### config.mk
export PLATFORM = asap7
export DESIGN_NAME = pixel_write_buffer
export DESIGN_NICKNAME = d
export VERILOG_FILES = /design/src/rtl/raymarch_pkg.sv /design/src/rtl/sync_fifo.sv /design/src/rtl/pixel_write_buffer.sv
export SDC_FILE = /design/constraint.sdc
export NUM_CORES = 1
export LEC_CHECK = 0
export BUFFER_PORTS_ARGS = -buffer_cell BUFx3_ASAP7_75t_R
export CAP_MARGIN = 10
export CORE_MARGIN = 1
export CORE_UTILIZATION = 60
export CORNER = TC
export CTS_CLUSTER_DIAMETER = 25
export DETAILED_ROUTE_END_ITERATION = 16
export GPL_TIMING_DRIVEN = 0
export HOLD_SLACK_MARGIN = 12.0
export PLACE_DENSITY_LB_ADDON = 0.15
export SLEW_MARGIN = 0
export SYNTH_ARGS = -nofsm -noshare
export SYNTH_HDL_FRONTEND = slang
export SYNTH_SLANG_ARGS = --single-unit
### constraint.sdc
# times in ps, capacitances in fF
create_clock -name clk -period 717 [get_ports clk]
set_input_delay 35.85 -clock clk [delete_from_list [all_inputs] [get_ports clk]]
set_output_delay 35.85 -clock clk [all_outputs]
set_load 0.5 [all_outputs]
### src/rtl/raymarch_pkg.sv
// Shared raymarcher definitions: screen geometry, pixel FIFO entry, colour packing.
package raymarch_pkg;

  localparam int SCREEN_WIDTH  = 640;
  localparam int SCREEN_HEIGHT = 480;
  localparam int CORDW         = 10;
  localparam int INDEXW        = 19;

  typedef struct packed {
    logic              last;
    logic [INDEXW-1:0] index;
    logic [7:0]        rgb;
  } pix_entry_t;

  function automatic logic [7:0] rgb332(
    input logic [7:0] r,
    input logic [7:0] g,
    input logic [7:0] b
  );
    return {r[7:5], g[7:5], b[7:6]};
  endfunction

endpackage

### src/rtl/sync_fifo.sv
// Single-clock FIFO; head shows the oldest entry while not empty.
module sync_fifo #(
  parameter int WIDTH = 8,
  parameter int DEPTH = 16
) (
  input  logic             clk,
  input  logic             reset,
  input  logic             push,
  input  logic             pop,
  input  logic [WIDTH-1:0] din,
  output logic [WIDTH-1:0] head,
  output logic             full,
  output logic             empty
);

  localparam int AW = $clog2(DEPTH);

  logic [WIDTH-1:0] mem [DEPTH];
  logic [AW-1:0]    rd_ptr;
  logic [AW-1:0]    wr_ptr;
  logic [AW:0]      count;
  logic             do_push;
  logic             do_pop;

  assign full    = (count == (AW+1)'(DEPTH));
  assign empty   = (count == '0);
  assign do_push = push && !full;
  assign do_pop  = pop && !empty;
  assign head    = mem[rd_ptr];

  always_ff @(posedge clk) begin
    if (reset) begin
      rd_ptr <= '0;
      wr_ptr <= '0;
      count  <= '0;
    end else begin
      if (do_push) wr_ptr <= wr_ptr + 1'b1;
      if (do_pop)  rd_ptr <= rd_ptr + 1'b1;
      case ({do_push, do_pop})
        2'b10:   count <= count + 1'b1;
        2'b01:   count <= count - 1'b1;
        default: count <= count;
      endcase
    end
  end

  always_ff @(posedge clk) begin
    if (do_push) mem[wr_ptr] <= din;
  end

endmodule

### src/rtl/pixel_write_buffer.sv
// Buffers raymarcher pixels and writes them as RGB332 bytes over Avalon-MM.
// Optional ordered dither enabled by defining PWB_DITHER_EN.
module pixel_write_buffer
  import raymarch_pkg::*;
#(
  parameter int          FIFO_DEPTH = 16,
  parameter logic [31:0] BASE_ADDR  = 32'h0000_0000
) (
  input  logic             clk,
  input  logic             reset,
  input  logic             i_valid,
  input  logic [CORDW-1:0] i_pixel_x,
  input  logic [CORDW-1:0] i_pixel_y,
  input  logic [7:0]       i_red,
  input  logic [7:0]       i_green,
  input  logic [7:0]       i_blue,
  output logic [31:0]      o_mem_address,
  output logic             o_mem_write,
  output logic [7:0]       o_mem_writedata,
  input  logic             i_mem_waitrequest,
  output logic             o_frame_done,
  output logic             o_overflow,
  output logic [15:0]      o_drop_count
);

  localparam logic [CORDW-1:0] XLIM = CORDW'(SCREEN_WIDTH);
  localparam logic [CORDW-1:0] YLIM = CORDW'(SCREEN_HEIGHT);

  pix_entry_t        in_entry;
  pix_entry_t        head;
  logic              accept;
  logic              full;
  logic              empty;
  logic              drop;
  logic              fire;
  logic              load;
  logic              stg_last;
  logic [INDEXW-1:0] yw;
  logic [7:0]        r_c;
  logic [7:0]        g_c;
  logic [7:0]        b_c;

  assign accept = i_valid && (i_pixel_x < XLIM) && (i_pixel_y < YLIM);
  assign drop   = accept && full;
  assign fire   = o_mem_write && !i_mem_waitrequest;
  assign load   = !empty && (!o_mem_write || fire);
  assign yw     = INDEXW'(i_pixel_y);

`ifdef PWB_DITHER_EN
  logic [1:0] bayer;
  logic [8:0] r_s;
  logic [8:0] g_s;
  logic [8:0] b_s;

  always_comb begin
    case ({i_pixel_x[0], i_pixel_y[0]})
      2'b00:   bayer = 2'd0;
      2'b10:   bayer = 2'd2;
      2'b01:   bayer = 2'd3;
      default: bayer = 2'd1;
    endcase
  end

  assign r_s = {1'b0, i_red}   + {4'd0, bayer, 3'd0};
  assign g_s = {1'b0, i_green} + {4'd0, bayer, 3'd0};
  assign b_s = {1'b0, i_blue}  + {3'd0, bayer, 4'd0};
  assign r_c = r_s[8] ? 8'hFF : r_s[7:0];
  assign g_c = g_s[8] ? 8'hFF : g_s[7:0];
  assign b_c = b_s[8] ? 8'hFF : b_s[7:0];
`else
  assign r_c = i_red;
  assign g_c = i_green;
  assign b_c = i_blue;
`endif

  // y*640 = (y<<9) + (y<<7)
  assign in_entry.index = (yw << 9) + (yw << 7) + INDEXW'(i_pixel_x);
  assign in_entry.rgb   = rgb332(r_c, g_c, b_c);
  assign in_entry.last  = (i_pixel_x == XLIM - 1'b1) &&
                          (i_pixel_y == YLIM - 1'b1);

  sync_fifo #(
    .WIDTH ($bits(pix_entry_t)),
    .DEPTH (FIFO_DEPTH)
  ) u_fifo (
    .clk   (clk),
    .reset (reset),
    .push  (accept),
    .pop   (load),
    .din   (in_entry),
    .head  (head),
    .full  (full),
    .empty (empty)
  );

  always_ff @(posedge clk) begin
    if (reset) begin
      o_mem_write     <= 1'b0;
      o_mem_address   <= '0;
      o_mem_writedata <= '0;
      stg_last        <= 1'b0;
      o_frame_done    <= 1'b0;
    end else begin
      o_frame_done <= fire && stg_last;
      if (load) begin
        o_mem_write     <= 1'b1;
        o_mem_address   <= BASE_ADDR + {{(32-INDEXW){1'b0}}, head.index};
        o_mem_writedata <= head.rgb;
        stg_last        <= head.last;
      end else if (fire) begin
        o_mem_write <= 1'b0;
      end
    end
  end

  always_ff @(posedge clk) begin
    if (reset) begin
      o_overflow   <= 1'b0;
      o_drop_count <= '0;
    end else if (drop) begin
      o_overflow <= 1'b1;
      if (o_drop_count != 16'hFFFF) o_drop_count <= o_drop_count + 1'b1;
    end
  end

endmodule

### asap7_excerpts/config.mk
# Excerpt of asap7/config.mk
# The design's config.mk overrides what is set with ?=.
export DONT_USE_CELLS          = *x1p*_ASAP7* *xp*_ASAP7*
export DONT_USE_CELLS          += SDF* ICG*
export IO_PLACER_H             ?= M4
export IO_PLACER_V             ?= M5
export MIN_ROUTING_LAYER       ?= M2
export MIN_CLK_ROUTING_LAYER   ?= M4
export MAX_ROUTING_LAYER       ?= M7
### asap7_excerpts/tech.lef
# Excerpt of asap7/lef/asap7_tech_1x_201209.lef
LAYER M1
  TYPE ROUTING ;
  DIRECTION VERTICAL ;
  PITCH 0.036 ;
  WIDTH 0.018 ;
END M1
LAYER M2
  TYPE ROUTING ;
  DIRECTION HORIZONTAL ;
  WIDTH 0.018 ;
  PITCH 0.045 0.036 ;
END M2
LAYER M3
  TYPE ROUTING ;
  DIRECTION VERTICAL ;
  PITCH 0.036 ;
  WIDTH 0.018 ;
END M3
LAYER M4
  TYPE ROUTING ;
  DIRECTION HORIZONTAL ;
  PITCH 0.048 ;
  WIDTH 0.024 ;
END M4
LAYER M5
  TYPE ROUTING ;
  DIRECTION VERTICAL ;
  PITCH 0.048 ;
  WIDTH 0.024 ;
END M5
LAYER M6
  TYPE ROUTING ;
  DIRECTION HORIZONTAL ;
  PITCH 0.064 ;
  WIDTH 0.032 ;
END M6
LAYER M7
  TYPE ROUTING ;
  DIRECTION VERTICAL ;
  PITCH 0.064 ;
  WIDTH 0.032 ;
  TYPE ROUTING ;
  DIRECTION VERTICAL ;
END M7
# Excerpt of asap7/lef/asap7sc7p5t_28_R_1x_220121a.lef
SITE asap7sc7p5t
  CLASS CORE ;
  SIZE 0.054 BY 0.270 ;
END asap7sc7p5t
### asap7_excerpts/setRC.tcl
# Excerpt of asap7/setRC.tcl
# kohm/um and fF/um, for estimates until the routed wires are extracted.
set_layer_rc -layer M2 -resistance 4.62311E-02 -capacitance 1.84542E-01
set_layer_rc -layer M3 -resistance 3.63251E-02 -capacitance 1.53955E-01
set_layer_rc -layer M4 -resistance 2.03083E-02 -capacitance 1.89434E-01
set_layer_rc -layer M5 -resistance 1.93005E-02 -capacitance 1.71593E-01
set_layer_rc -layer M6 -resistance 1.18619E-02 -capacitance 1.76146E-01
set_layer_rc -layer M7 -resistance 1.25311E-02 -capacitance 1.47030E-01
set_wire_rc -signal -resistance 3.23151E-02 -capacitance 1.73323E-01
set_wire_rc -clock -resistance 5.13971E-02 -capacitance 1.44549E-01
### asap7_excerpts/cells.lib
/* An excerpt, not the whole library; the values are those that the flow read. It holds, for a
   selection of cell families, the type with the most total area after synthesis of run 1. It also
   covers part of the worst setup path after layout of run 1. Delay tables are given for some arcs
   of that path. Where several tables fit an arc's edges, the slowest sets its delay; tables that
   set no delay on this path are left out. All files have the units and conditions of the first.
   Other cells, attributes and tables are omitted. */
/* asap7/lib/NLDM/asap7sc7p5t_AO_RVT_TT_nldm_211120.lib.gz */
library (asap7sc7p5t_AO_RVT_TT_nldm_211120) {
  delay_model : table_lookup;
  capacitive_load_unit (1,ff);
  leakage_power_unit : "1pW";
  time_unit : "1ps";
  voltage_unit : "1V";
  nom_temperature : 25;
  nom_voltage : 0.7;
  operating_conditions (PVT_0P7V_25C) {
    process : 1;
    temperature : 25;
    voltage : 0.7;
  }
  lu_table_template (delay_template_7x7_x1) {
    variable_1 : input_net_transition;
    variable_2 : total_output_net_capacitance;
  }
  cell (AOI21x1_ASAP7_75t_R) {
    area : 0.11664;
    pin (Y) {
      direction : output;
      function : "(!A1 * !B) + (!A2 * !B)";
      max_capacitance : 23.04;
      timing () {
        related_pin : "B";
        timing_sense : negative_unate;
        timing_type : combinational;
        when : "(A1 * !A2)";
        cell_fall (delay_template_7x7_x1) {
          index_1 ("5, 10, 20, 40, 80, 160, 320");
          index_2 ("0.36, 0.72, 1.44, 2.88, 5.76, 11.52, 23.04");
          values ( \
            "5.66255, 6.61559, 8.50153, 12.1318, 19.261, 33.4237, 61.4772", \
            "7.20458, 8.33107, 10.2108, 13.9394, 21.1245, 35.29, 63.1798", \
            "9.29622, 10.8268, 13.32, 17.3159, 24.5138, 38.6495, 66.651", \
            "12.1319, 14.1958, 17.6991, 23.159, 31.7754, 45.9512, 73.7929", \
            "15.9794, 18.7919, 23.5678, 31.1132, 42.687, 60.04, 88.3349", \
            "21.3126, 25.0905, 31.4873, 41.7535, 57.5629, 81.4215, 116.768", \
            "28.3117, 33.3363, 41.7719, 55.6859, 77.2908, 110.072, 158.361" \
          );
        }
      }
    }
    pin (A1) {
      direction : input;
      capacitance : 1.11252;
    }
    pin (A2) {
      direction : input;
      capacitance : 0.963289;
    }
    pin (B) {
      direction : input;
      capacitance : 1.13437;
    }
  }
}
/* asap7/lib/NLDM/asap7sc7p5t_OA_RVT_TT_nldm_211120.lib.gz */
library (asap7sc7p5t_OA_RVT_TT_nldm_211120) {
  cell (OA211x2_ASAP7_75t_R) {
    area : 0.11664;
    leakage_power () {
      value : 158.446;
    }
    pin (Y) {
      direction : output;
      function : "(A1 * B * C) + (A2 * B * C)";
      max_capacitance : 92.16;
    }
    pin (A1) {
      direction : input;
      capacitance : 0.488092;
    }
    pin (A2) {
      direction : input;
      capacitance : 0.516908;
    }
    pin (B) {
      direction : input;
      capacitance : 0.393812;
    }
    pin (C) {
      direction : input;
      capacitance : 0.404454;
    }
  }
}
/* asap7/lib/NLDM/asap7sc7p5t_SEQ_RVT_TT_nldm_220123.lib */
library (asap7sc7p5t_SEQ_RVT_TT_nldm_220123) {
  cell (DFFHQNx1_ASAP7_75t_R) {
    area : 0.2916;
    leakage_power () {
      value : 229.737;
    }
    pin (QN) {
      direction : output;
      function : "IQN";
      max_capacitance : 46.08;
    }
    pin (CLK) {
      direction : input;
      capacitance : 0.474736;
    }
    pin (D) {
      direction : input;
      capacitance : 0.558822;
    }
    ff (IQN,IQNN) {
      clocked_on : "CLK";
      next_state : "!D";
    }
  }
}
/* asap7/lib/NLDM/asap7sc7p5t_SIMPLE_RVT_TT_nldm_211120.lib.gz */
library (asap7sc7p5t_SIMPLE_RVT_TT_nldm_211120) {
  lu_table_template (delay_template_7x7_x1) {
    variable_1 : input_net_transition;
    variable_2 : total_output_net_capacitance;
  }
  cell (AND2x2_ASAP7_75t_R) {
    area : 0.08748;
    pin (Y) {
      direction : output;
      function : "(A * B)";
      max_capacitance : 92.16;
      timing () {
        related_pin : "B";
        timing_sense : positive_unate;
        timing_type : combinational;
        cell_fall (delay_template_7x7_x1) {
          index_1 ("5, 10, 20, 40, 80, 160, 320");
          index_2 ("1.44, 2.88, 5.76, 11.52, 23.04, 46.08, 92.16");
          values ( \
            "19.0076, 22.1021, 27.4, 37.0981, 55.9564, 93.4625, 168.359", \
            "20.6979, 23.8095, 29.1045, 38.8141, 57.6798, 95.1968, 170.106", \
            "24.3725, 27.4639, 32.7735, 42.4365, 61.305, 98.8263, 173.737", \
            "30.8326, 34.0313, 39.3245, 49.0644, 67.8802, 105.382, 180.273", \
            "39.9316, 43.3393, 48.9381, 58.8166, 77.7734, 115.191, 190.062", \
            "52.7046, 56.5145, 62.5248, 72.6568, 91.5942, 129.17, 203.843", \
            "70.514, 74.9035, 81.5415, 92.181, 111.274, 148.692, 223.792" \
          );
        }
      }
    }
    pin (A) {
      direction : input;
      capacitance : 0.483326;
    }
    pin (B) {
      direction : input;
      capacitance : 0.526322;
    }
  }
  cell (NAND2x1_ASAP7_75t_R) {
    area : 0.08748;
    leakage_power () {
      value : 91.2355;
    }
    pin (Y) {
      direction : output;
      function : "(!A) + (!B)";
      max_capacitance : 46.08;
    }
    pin (A) {
      direction : input;
      capacitance : 0.990183;
    }
    pin (B) {
      direction : input;
      capacitance : 0.990331;
    }
  }
  cell (XNOR2x2_ASAP7_75t_R) {
    area : 0.16038;
    pin (Y) {
      direction : output;
      function : "(A * B) + (!A * !B)";
      max_capacitance : 92.16;
      timing () {
        related_pin : "B";
        timing_sense : negative_unate;
        timing_type : combinational;
        when : "!A";
        cell_fall (delay_template_7x7_x1) {
          index_1 ("5, 10, 20, 40, 80, 160, 320");
          index_2 ("1.44, 2.88, 5.76, 11.52, 23.04, 46.08, 92.16");
          values ( \
            "34.1295, 37.7838, 43.7251, 54.0229, 73.1925, 110.789, 185.707", \
            "35.6131, 39.2336, 45.1802, 55.4651, 74.6497, 112.252, 187.178", \
            "38.2382, 41.883, 47.8217, 58.1077, 77.2829, 114.908, 189.825", \
            "42.1618, 45.8018, 51.7357, 62.0223, 81.1895, 118.785, 193.701", \
            "47.7911, 51.4048, 57.3205, 67.564, 86.7248, 124.338, 199.27", \
            "55.7011, 59.3283, 65.2642, 75.5284, 94.6766, 132.29, 207.137", \
            "66.5066, 70.1011, 76.0546, 86.3914, 105.582, 143.169, 218.006" \
          );
        }
      }
    }
    pin (A) {
      direction : input;
      capacitance : 0.972655;
    }
    pin (B) {
      direction : input;
      capacitance : 0.940348;
    }
  }
}
# Word level (Yosys, flattened, before mapping)
# Memory sizes are Yosys's and may differ from the RTL's. A register that Yosys moved wholly into a read port is not among the register bits.
# Index checks and enable logic that the tools add are counted.
# op_classes
addsub	7
n_lt_le_gt_ge	2
n_eq_ne	6
mux	5
reduce_logical	18
# ops
operator	count
adder 19 x 10 -> 19 bit	1
adder 19 x 17 -> 19 bit	1
adder 16 x 1 -> 16 bit, second input constant	1
!= test 16 bit, second input constant	1
== test 10 bit, second input constant	1
== test 10 x 9 -> 1 bit, second input constant	1
less-than comparator 10 bit, second input constant	1
less-than comparator 10 x 9 -> 1 bit, second input constant	1
one-hot mux 5 bit (2 select lines)	1
logical AND 1 bit	9
adder 4 x 1 -> 4 bit, second input constant	2
adder 5 x 1 -> 5 bit, second input constant	1
== test 5 bit, second input constant	1
zero test 5 bit	1
subtractor 5 x 1 -> 5 bit, second input constant	1
zero test 1 bit	4
two-way mux 1 bit	4
nonzero test 2 bit	2
== test 2 x 1 -> 1 bit, second input constant	1
== test 2 bit, second input constant	1
AND reduction 2 bit	1
logical OR 1 bit	1
# word_totals
regBits	32
ram_bits	448
input_bits	48
elab_cells	46
n_memories	1
# mem_list
name	depth	width	read_ports	rd_clocked_by_memory_dff	wr	line_no	text
u_fifo.mem	16	28	1	1	1	sync_fifo.sv:18	logic [WIDTH-1:0] mem [DEPTH];

# Longest topological paths before layout
# Gate-level depths: netlist of run 1.
# logic_depth
word_depth	7
depth_mapped	13
depth_no_buf	12

# Hierarchy
# Synthesis of run 1 repeated with hierarchy kept, for this count alone.
# unflattened
hier_cells	2885
area_unflattened_um2	358.989
# modules_own_cells
mod	n_inst	cells_per_inst	area_per_inst_um2	seq_area_each_um2
sync_fifo	1	2513	315.744	135.594
pixel_write_buffer	1	372	43.244	13.705

# Worst setup path after synthesis of run 1
# No wires, ideal clock.
# synth_path
path_type	input-to-reg
startpoint	input i_pixel_y[0]
endpoint	memory u_fifo.mem[9][23] (netlist bit)
arrival_time_ps	434.4
path_slack_ps	264.5
stages	13
cell_sequence	INVx1 -> FAx1 -> AND2x2 -> INVx1 -> FAx1 -> AND3x1 -> AO21x1 -> AOI221x1 -> OR5x1 -> OA211x2 -> XNOR2x1 -> BUFx3 -> OA21x2
# synth_via
elab_chain_len	5
elab_cells_between_ends	7
# synth_rtl
item	line_no	text
start: declaration	pixel_write_buffer.sv:13	input logic [CORDW-1:0] i_pixel_y,
branches (longest 5 deep; another with adder 19 x 17 -> 19 bit)	--	
end: declaration	sync_fifo.sv:18	
# Parallel ways; which one is timed is not known.

# Worst setup path after layout of run 1
# layout_path
startpoint	register u_fifo.count[0]
endpoint	register u_fifo.count[3]
# layout_via
elab_chain_len	6
elab_cells_between_ends	13
# layout_rtl
item	line_no	text
start: declaration	sync_fifo.sv:21	logic [AW:0] count;
start signal: assignment	sync_fifo.sv:40	2'b10: count <= count + 1'b1;
start signal: assignment	sync_fifo.sv:41	2'b01: count <= count - 1'b1;
start signal: assignment	sync_fifo.sv:42	default: count <= count;
zero test 5 bit	sync_fifo.sv:26	assign empty = (count == '0);
zero test 1 bit	sync_fifo.sv:28, pixel_write_buffer.sv:46	
logical AND 1 bit	pixel_write_buffer.sv:46	assign load = !empty && (!o_mem_write || fire);
logical AND 1 bit	sync_fifo.sv:28	assign do_pop = pop && !empty;
== test 2 x 1 -> 1 bit or == test 2 bit (tied branches)	sync_fifo.sv:39	case ({do_push, do_pop})
one-hot mux 5 bit (2 select lines) or nonzero test 2 bit (tied branches)	--	
# Parallel ways exist; a longest one is shown, timed or not.
# A chain may end at the register's enable or synchronous reset.

# Use of the excerpt's cells after synthesis of run 1
# synth_cell_usage
cell_type	count	total_area_um2
DFFHQNx1	508	148.133
NAND2x1	363	31.755
OA211x2	257	29.976
AND2x2	169	14.784
XNOR2x2	22	3.528
AOI21x1	3	0.350
types not in the excerpt (29)	1541	124.047
total	2863	352.574

# Worst setup path after layout of run 1, arc by arc
# Extracted parasitics: loads include the wires, and delays are computed at the effective capacitance, not at the whole load.
# layout_launch
path_type	reg-to-reg
launch_clock_arrival_ps	101.3
# layout_arcs
cell_type	pins	edge_in_out	input_wire_delay_ps	input_transition_ps	fanout	load_fF	cell_delay_ps
DFFHQNx1	CLK -> QN	rise -> rise	0.0	17.4	5	3.78	67.9
AND5x1	B -> Y	rise -> rise	0.4	45.7	3	3.94	58.2
AOI21x1	B -> Y	rise -> fall	1.0	45.0	7	5.53	31.8
BUFx2	A -> Y	fall -> fall	1.2	44.5	10	6.83	41.1
AND2x2	A -> Y	fall -> fall	0.8	29.5	2	3.80	33.2
FAx1	CI -> CON	fall -> rise	0.4	18.5	3	2.08	33.5
INVx1	A -> Y	rise -> fall	0.2	55.4	1	1.72	21.6
FAx1	CI -> CON	fall -> rise	0.1	24.7	2	1.77	33.1
AND3x1	A -> Y	rise -> rise	0.2	50.9	1	0.69	32.6
AO21x1	B -> Y	rise -> rise	0.1	13.3	1	1.03	17.8
XNOR2x2	B -> Y	rise -> fall	0.1	14.4	1	0.68	34.8
AND2x2	B -> Y	fall -> fall	0.1	9.7	1	0.59	18.7
# layout_capture
arrival_time_ps	530.2
required_time_ps	811.4
path_slack_ps	281.2

==> results list, run 1 <==
- The analysis attributes to cell leakage a power of 0.3762 uW.
- In the finished design, the share of the clock period the worst path needs comes to around three fifths.
* Type of element launching the critical path: flip-flop
- Along the worst path, the maximum fanout reaches 10.
* Residual antenna-violating net count after detailed routing: 0
- Post-DP HPWL: ~6800 um
* DRC violations left: 0
- The region available for standard cell placement spans 581.3 um^2.
* Count of input and output buffers: 75
- Max-cap violations in this run came to 0.
- Sum Neg Setup Slack: 0 ps
- Max H-tree Level: 1
* Final worst clock skew: 10.30 ps
* Number of flip-flops and latches in the synthesized netlist: slightly above 500
- Die boundary width: roughly 26 um
- Share of the yosys chip area belonging to registers: about 42%
- Top cell types by occurrence after synthesis: 508 x DFFHQNx1_ASAP7_75t_R, 363 x NAND2x1_ASAP7_75t_R, 335 x AO21x1_ASAP7_75t_R, 306 x INVx1_ASAP7_75t_R, 257 x OA211x2_ASAP7_75t_R
- Of the total power, the share spent switching nets is 31.73%.
* Diodes inserted: 0
- In the post-synthesis netlist, the biggest area contributors are DFFHQNx1_ASAP7_75t_R 42%, NAND2x1_ASAP7_75t_R 9.0%, OA211x2_ASAP7_75t_R 8.5%, AO21x1_ASAP7_75t_R 8.3%, OA21x2_ASAP7_75t_R 5.3%.
- Outcome: finished, final reports clean
* Clk network pwr share: 23.1%
- For the worst flop-to-flop path, the logic depth is 11.
- For this design the total switching power over the nets is 856.0 uW.
- Transition time of the tightest slew-check pin: approximately 250 ps
- In the final design database the tool counted approximately 3100 nets.
* Fraction of layout instances using a drive strength above 1: around 36%
- The worst setup path is captured at a flip-flop.
- TritonCTS built the clock tree.
- Total count of max-transition violations in the final report: 0
- Launch instance of the worst min-delay path: i_pixel_x[7]
* Total design power: between 2000 and 3000 uW
- The first routing iteration left between 700 and 800 violations.
- The die covers a little under 700 um^2.
- Most instantiated flip-flop cell in the synthesis netlist: DFFHQNx1_ASAP7_75t_R
- Power Dens Cells: 7076 nW/um^2
* Post-synthesis instance area: approximately 350 um^2
- M2 is the most crowded layer.
- Fraction of power consumed by sequential logic: between 30% and 40%
- Fin util: approximately 66%
- Setup violations remaining at the end of the flow were counted as 0.
* Via density per instance: 8.123
* Peak Freq: ~2300 MHz
- Initial Util: 60.65%
* Beginning of the worst register-to-register path: u_fifo.count[0]
* Worst setup startpoint: u_fifo.count[0]
- Post-Synthesis Mean Instance Area: 0.1231 um^2
- Global routing used 15.57% of the available tracks across all layers.
- Relative to the synthesized area, the layout overhead comes to 8.134%.
* Cell at the root of the clock tree: BUFx8_ASAP7_75t_R
* WS Path Type: reg -> reg
- Synthesis produced a netlist whose cell count is ~2900.
- Overall routed net length: between 9000 and 10000 um
- The sequential cells in the finished layout cover a total of 148.1 um^2.
* GR M3 Demand/Resource: between 30% and 40%
* Warning count from the yosys run: 1
- The first detailed-routing pass took 5 iterations.
- Path category of the worst min-delay check: in -> reg
- Combinational logic is responsible for about 38% of the overall power.
- Overflow after GRT: 0
* Area of combinational cells with multiple inputs: between 150 and 200 um^2
- Dividing the detail-routed wire length by the instance count gives between 2 and 3 um.
- After synthesis, the netlist uses 35 different library cells.
- Routing usage on M2: a little under two fifths
- The first global-routing pass estimated ~13000 um of wire.
- The worst hold path was traced through 4 stages.
- Post-synth top area cell: DFFHQNx1_ASAP7_75t_R
- Clock latency on the worst-skew pair, taken at its later pin, is a little over 100 ps.
* Number of hold violations in the final report: 0
- Yosys instantiated no cell more often than DFFHQNx1_ASAP7_75t_R.
* Num Clock Sinks: slightly above 500
* Final critical delay including setup and external delays: between 400 and 500 ps
* Inserted Clock Buffers: 28
* Via count of the first global-routing pass: 23260
- The internal portion of the total power is between 1500 and 2000 uW.
- Max_slew headroom: between 20% and 30%
- Clock edge transition at the registers on the reported setup and hold paths: approximately 17 ps
* Via total after detailed routing: 26320
- Layout filler cell count: between 3000 and 4000
- Peak supply drop: 2978 uV
- The top cell type by area accounts for 42.01% of the synthesized area.
- Maximum count of clock buffers along a single path: 3
- Routability-driven placement finished with a final weighted congestion of 0.6090.
- about 110 I/O pins were placed.
- Arrival @ worst endpoint: between 500 and 600 ps
- Setup repair after global routing left no endpoint under its margin.
- Required time worst endpoint: 811 ps
- Synth async-reset ratio: 0%
- Entering global routing, the biggest net connects 25 pins.
- Rows: 89
* Overall die height: 26.24 um
- For this run, global-route usage on M4 was measured as 4.660%.
==> stage by stage <==
step / setup slack [ps] / cell area (um^2) / hold WS [ps] / cells
after floorplan: 264.5 / 353.1 / 42.77 / 2875
after global placement: 204.2 / 364.9 / 55.82 / 3128
after detailed placement: 192.1 / 364.9 / 57.32 / 3128
after CTS: 285.1 / 381.2 / 12.14 / 3239
after global routing: 266.1 / 381.3 / 12.42 / 3240
final: 281.2 / 381.3 / 13.88 / 3240
==> path summary, 6_finish.rpt <==
| kind | end | slack, ps |
|---|---|---|
| max | u_fifo.count[3] | 281 |
| min reg2reg | o_drop_count[14] | 56 |
| max reg2reg | u_fifo.count[3] | 281 |
| min | u_fifo.mem[13][15] | 14 |
==> placed cells by master (no fill, tap or decap), types with 3 or more instances in the layout <==
cell                  Yosys  final
OA211x2_ASAP7_75t_R     257    257
DFFHQNx1_ASAP7_75t_R    508    508
OA21x2_ASAP7_75t_R      182    182
OAI21x1_ASAP7_75t_R       6      6
TIELOx1_ASAP7_75t_R       1     13
BUFx8_ASAP7_75t_R         0      3
XNOR2x2_ASAP7_75t_R      22     22
BUFx3_ASAP7_75t_R        26    101
AND2x2_ASAP7_75t_R      169    169
INVx1_ASAP7_75t_R       306    306
AOI21x1_ASAP7_75t_R       3      3
OR4x1_ASAP7_75t_R        10     10
BUFx4f_ASAP7_75t_R        4      9
FAx1_ASAP7_75t_R          6      6
AND5x1_ASAP7_75t_R        7      7
AO21x1_ASAP7_75t_R      335    335
NOR2x1_ASAP7_75t_R      168    168
AND4x1_ASAP7_75t_R        7      7
INVx3_ASAP7_75t_R         0      3
AND3x1_ASAP7_75t_R       60     60
NAND2x1_ASAP7_75t_R     363    363
OR2x2_ASAP7_75t_R        38     38
BUFx16f_ASAP7_75t_R       0     26
OR3x1_ASAP7_75t_R       146    146
OR5x1_ASAP7_75t_R         3      3
XOR2x2_ASAP7_75t_R        6      6
BUFx2_ASAP7_75t_R       214    284
==> kinds of logic after synthesis <==
logic type / share of synthesized area [%]
AO/OA/AOI/OAI: 22.85
XOR/XNOR: 1.323
adder cells (fa/ha/maj): 0.3846
buffers and inverters: 9.081
flip-flops: 42.01
other: 0.01241
AND/OR/NAND/NOR: 24.34
==> power by group through the flow <==
stage               Combinational (uW)  Sequential [uW]  Clock (uW)
floorplan                          806             1090           0
global placement                   981             1090           0
detailed placement                 991             1090           0
finish                            1010             1060         623
global route                      1040             1070         641
CTS                                999             1060         619
==> state kept, by name, summed over array words and instances (netlist names), 4 cells and up <==
signal,flops
u_fifo.rd_ptr,4
u_fifo.count,5
u_fifo.wr_ptr,4
u_fifo.mem,448
o_drop_count,16
o_mem_address,19
o_mem_writedata,8
==> critical path: stages, from the launching register on <==
cell and delay (ps):
DFFHQNx1_ASAP7_75t_R 68, AND5x1_ASAP7_75t_R 58, AOI21x1_ASAP7_75t_R 32, BUFx2_ASAP7_75t_R 41, AND2x2_ASAP7_75t_R 33, FAx1_ASAP7_75t_R 34, INVx1_ASAP7_75t_R 22, FAx1_ASAP7_75t_R 33
AND3x1_ASAP7_75t_R 33, AO21x1_ASAP7_75t_R 18, XNOR2x2_ASAP7_75t_R 35, AND2x2_ASAP7_75t_R 19
==> final cells by class <==
class	count	share of cell area, %
multi-input combinational	1802	45.21
sequential	508	38.85
buffer	246	4.887
inverter	306	3.511
timing repair buffer	139	2.945
clock buffer	44	2.929
tap	178	1.361
clock inverter	4	0.1491
tie	13	0.1491
==> timing repair <==
action | in CTS | in global routing
hold endpoints to repair | 247 | 2
resized for setup | 0 | 0
setup buffers | 0 | 0
hold buffers | 63 | 1
==> routing by layer <==
layer / vias up / wire, um
M6: 2 / 11
M7: - / 0
M2: 14210 / 3251
M5: 14 / 221
M1: 9724 / -
M4: 220 / 1450
M3: 2147 / 4321
(Power assumes the default switching activity.)
==> run 2, diff against run 1 <==
--- a/config.mk
+++ b/config.mk
@@ -8,7 +8,7 @@
 export BUFFER_PORTS_ARGS = -buffer_cell BUFx3_ASAP7_75t_R
 export CAP_MARGIN = 10
 export CORE_MARGIN = 1
-export CORE_UTILIZATION = 60
+export CORE_UTILIZATION = 56
 export CORNER = TC
 export CTS_CLUSTER_DIAMETER = 25
 export DETAILED_ROUTE_END_ITERATION = 16
==> constraint.sdc (replaced) <==
# times in ps, capacitances in fF
create_clock -name clk -period 390 [get_ports clk]
set_input_delay 19.5 -clock clk [delete_from_list [all_inputs] [get_ports clk]]
set_output_delay 19.5 -clock clk [all_outputs]
set_load 0.5 [all_outputs]
==> results list, run 2 (same netlist as run 1, synthesis figures left out) <==
- The normalized max-slew margin was 17.81% (-3.9 points).
- Insertion delay to the later sink of the worst-skew pair: 104 ps (+3 ps)
- STA classifies the critical path endpoint as a flip-flop.
* Avg WL per Cell: 2.896 um (+1.3%)
- Rows: 92 (+3.4%)
* Die area: 733.9 um^2 (+6.6%)
- Fraction of layout instances using a drive strength above 1: 36.89% (+0.58 points)
- Pre-antenna DRT Iters: 4 (-1)
- Peak supply drop: 4962 uV (+67%)
- The remaining number of nets flagged by the antenna check after routing came to 0 (unchanged).
- The largest registers in the layout are u_fifo.mem: 448 flops, o_mem_address: 19 flops, o_drop_count: 16 flops.
- The total number of vias is 26640 (+1.2%).
- Final worst clock skew: 12.24 ps (+1.940 ps)
* Via count of the first global-routing pass: 23410 (+0.62%)
- The library cell used most frequently in the layout, excluding fill and tap cells, is DFFHQNx1_ASAP7_75t_R.
- The buffer levels on the longest clock path was 3 (unchanged).
- Post-DP HPWL: 6822 um (+0.76%)
* Maximum number of pins on one net before global-route repair: 24 (-4.0%)
- Most frequent cells in the layout: 508 x DFFHQNx1_ASAP7_75t_R, 363 x NAND2x1_ASAP7_75t_R, 335 x AO21x1_ASAP7_75t_R
- The placement-stage cell area was 365.7 um^2 (+0.24%).
- Total count of max-transition violations in the final report: 0 (unchanged)
- Via density per instance: 8.156 (+0.41%)
- Transition time of the tightest slew-check pin: 263.0 ps (+12.50 ps)
- Peak Freq: 2574 MHz (+12%)
- The count of port buffers added during placement came to 75 (unchanged).
* Layout filler cell count: 3233 (+5.0%)
* Core ar.: 622.4 um^2 (+7.1%)
- The top-level I/O count came to 107 (unchanged).
- The final wirelength was 9457 um (+2.2%).
- The final core utilization came to 61.88% (-3.7 points).
- The worst hold path belongs to the class in -> reg.
* Number of nets in the finished design: 3117 (+0.61%)
- The final period utilization is 99.61% (+39 points).
- The total number of H-tree levels is 1 (unchanged).
* DRC violations left: 0 (unchanged)
* Cell at the root of the clock tree: BUFx8_ASAP7_75t_R
- The chip width is 27.09 um (+3.2%).
- The number of antenna diodes was 0 (unchanged).
- The violation count after the first detailed-route iteration was 616 (-15%).
- Num Clock Sinks: 508 (unchanged)
- Required time worst endpoint: 481 ps (-331 ps)
- Total setup violations reported at the end of the flow: 0 (unchanged)
- Number of hold violations in the final report: 0 (unchanged)
- Worst setup startpoint: u_fifo.rd_ptr[0]
- The standby leakage power was 0.3815 uW (+1.4%).
* Inserted Clock Buffers: 28 (unchanged)
- The run finished with clean final reports.
- Largest register by flop count: u_fifo.mem
* Type of element launching the critical path: flip-flop
- GRT Resource Usage Total: 15.02% (-0.55 points)
* First-pass GRT wire length: 13640 um (+1.2%)
- Sum Neg Setup Slack: 0 ps (unchanged)
- Biggest fanout along the worst timing path: 10 (unchanged)
* Final critical delay including setup and external delays: 388.5 ps (-47.32 ps)
- WS Path Type: reg -> reg
- Maxcap violations: 0 (unchanged)
- The die extent in y was 27.09 um (+3.2%).
- Last weighted congestion value of the routability-driven placer: 0.6121 (+0.51%)
- Arrival @ worst endpoint: 479 ps (-51 ps)
- The clock slew at the register clock pins of the worst setup and hold paths came to 19 ps (+2 ps).
- The startpoint identified for the worst register-to-register timing path is u_fifo.rd_ptr[0].
* Launch instance of the worst min-delay path: i_green[5]
- The power density relative to cell area was 13200 nW/um^2 (+87%).
- The starting density of the core came to 56.65% (-4.0 points).
- From synthesis to final layout, the design area changed by 9.234%.
- The number of flip-flops under the largest register name was 448 (unchanged).
- The design area was 385.1 um^2 (+1.0%).
* Overflow after GRT: 0 (unchanged)
- Clock tree from TritonCTS: done
run 2: changes by cell type in the layout (fill, tap and decap cells not counted), sizes merged:
cell,before,now
BUF,429,453
INV,309,305
run 2: worst paths after layout:
kind	to	cells past startpoint	slack, ps
hold / removal	u_fifo.mem[0][2]	6	16
setup / recovery	o_mem_writedata[7]	9	2
setup reg to reg	o_mem_writedata[7]	9	2
hold reg to reg	o_drop_count[14]	1	53
run 2: repair_timing:
item	CTS	global route
setup buffers	5	4
setup endpoints to repair	23	22
resized for setup	1	5
endpoints found under the hold margin	269	0
pin swaps	1	6
hold buffers	75	0
run 2: metal layers:
layer / wire (um) / global-route usage, % / part of all wire, %
M5: 165 / 1.961 / 1.7
M4: 1511 / 5.506 / 16
M7: 0 / 0 / 0
M2: 3313 / 35.45 / 35
M6: 7 / 0 / 0.074
M3: 4459 / 30.23 / 47
run 2: per-stage QoR:
stage	total power [uW]	worst slack, ps	cells	hold WS, ps
after floorplan	3481	-34.35	2875	26.42
after global placement	3819	-108.0	3134	47.82
after detailed placement	3836	-119.1	3134	48.13
after CTS	5042	-5.049	3262	12.92
after global routing	5181	-4.454	3266	15.00
final	5083	1.523	3266	16.41
run 2: layout make-up:
type	instances	area, um^2	area share, %
Multi-Input combinational cell	1802	172.8	44.86
Sequential cell	508	148.1	38.46
Buffer	245	18.82	4.887
Inverter	306	13.84	3.593
Clock buffer	49	12.83	3.331
Timing Repair Buffer	159	12.82	3.328
Tap cell	184	5.365	1.393
Tie cell	13	0.5686	0.1476
run 2: critical path, stage by stage, from the launching register on:
cell and delay, ps:
DFFHQNx1_ASAP7_75t_R 50, BUFx2_ASAP7_75t_R 31, BUFx2_ASAP7_75t_R 43, BUFx2_ASAP7_75t_R 58
NAND2x1_ASAP7_75t_R 15, OA211x2_ASAP7_75t_R 37, OR3x1_ASAP7_75t_R 32, AND3x1_ASAP7_75t_R 29
OR3x1_ASAP7_75t_R 34, OA211x2_ASAP7_75t_R 36
run 2: power breakdown:
part	internal, uW	switching, uW	leakage, uW
clock network	686	549	0.0198
logic	962	934	0.250
registers	1840	108	0.111
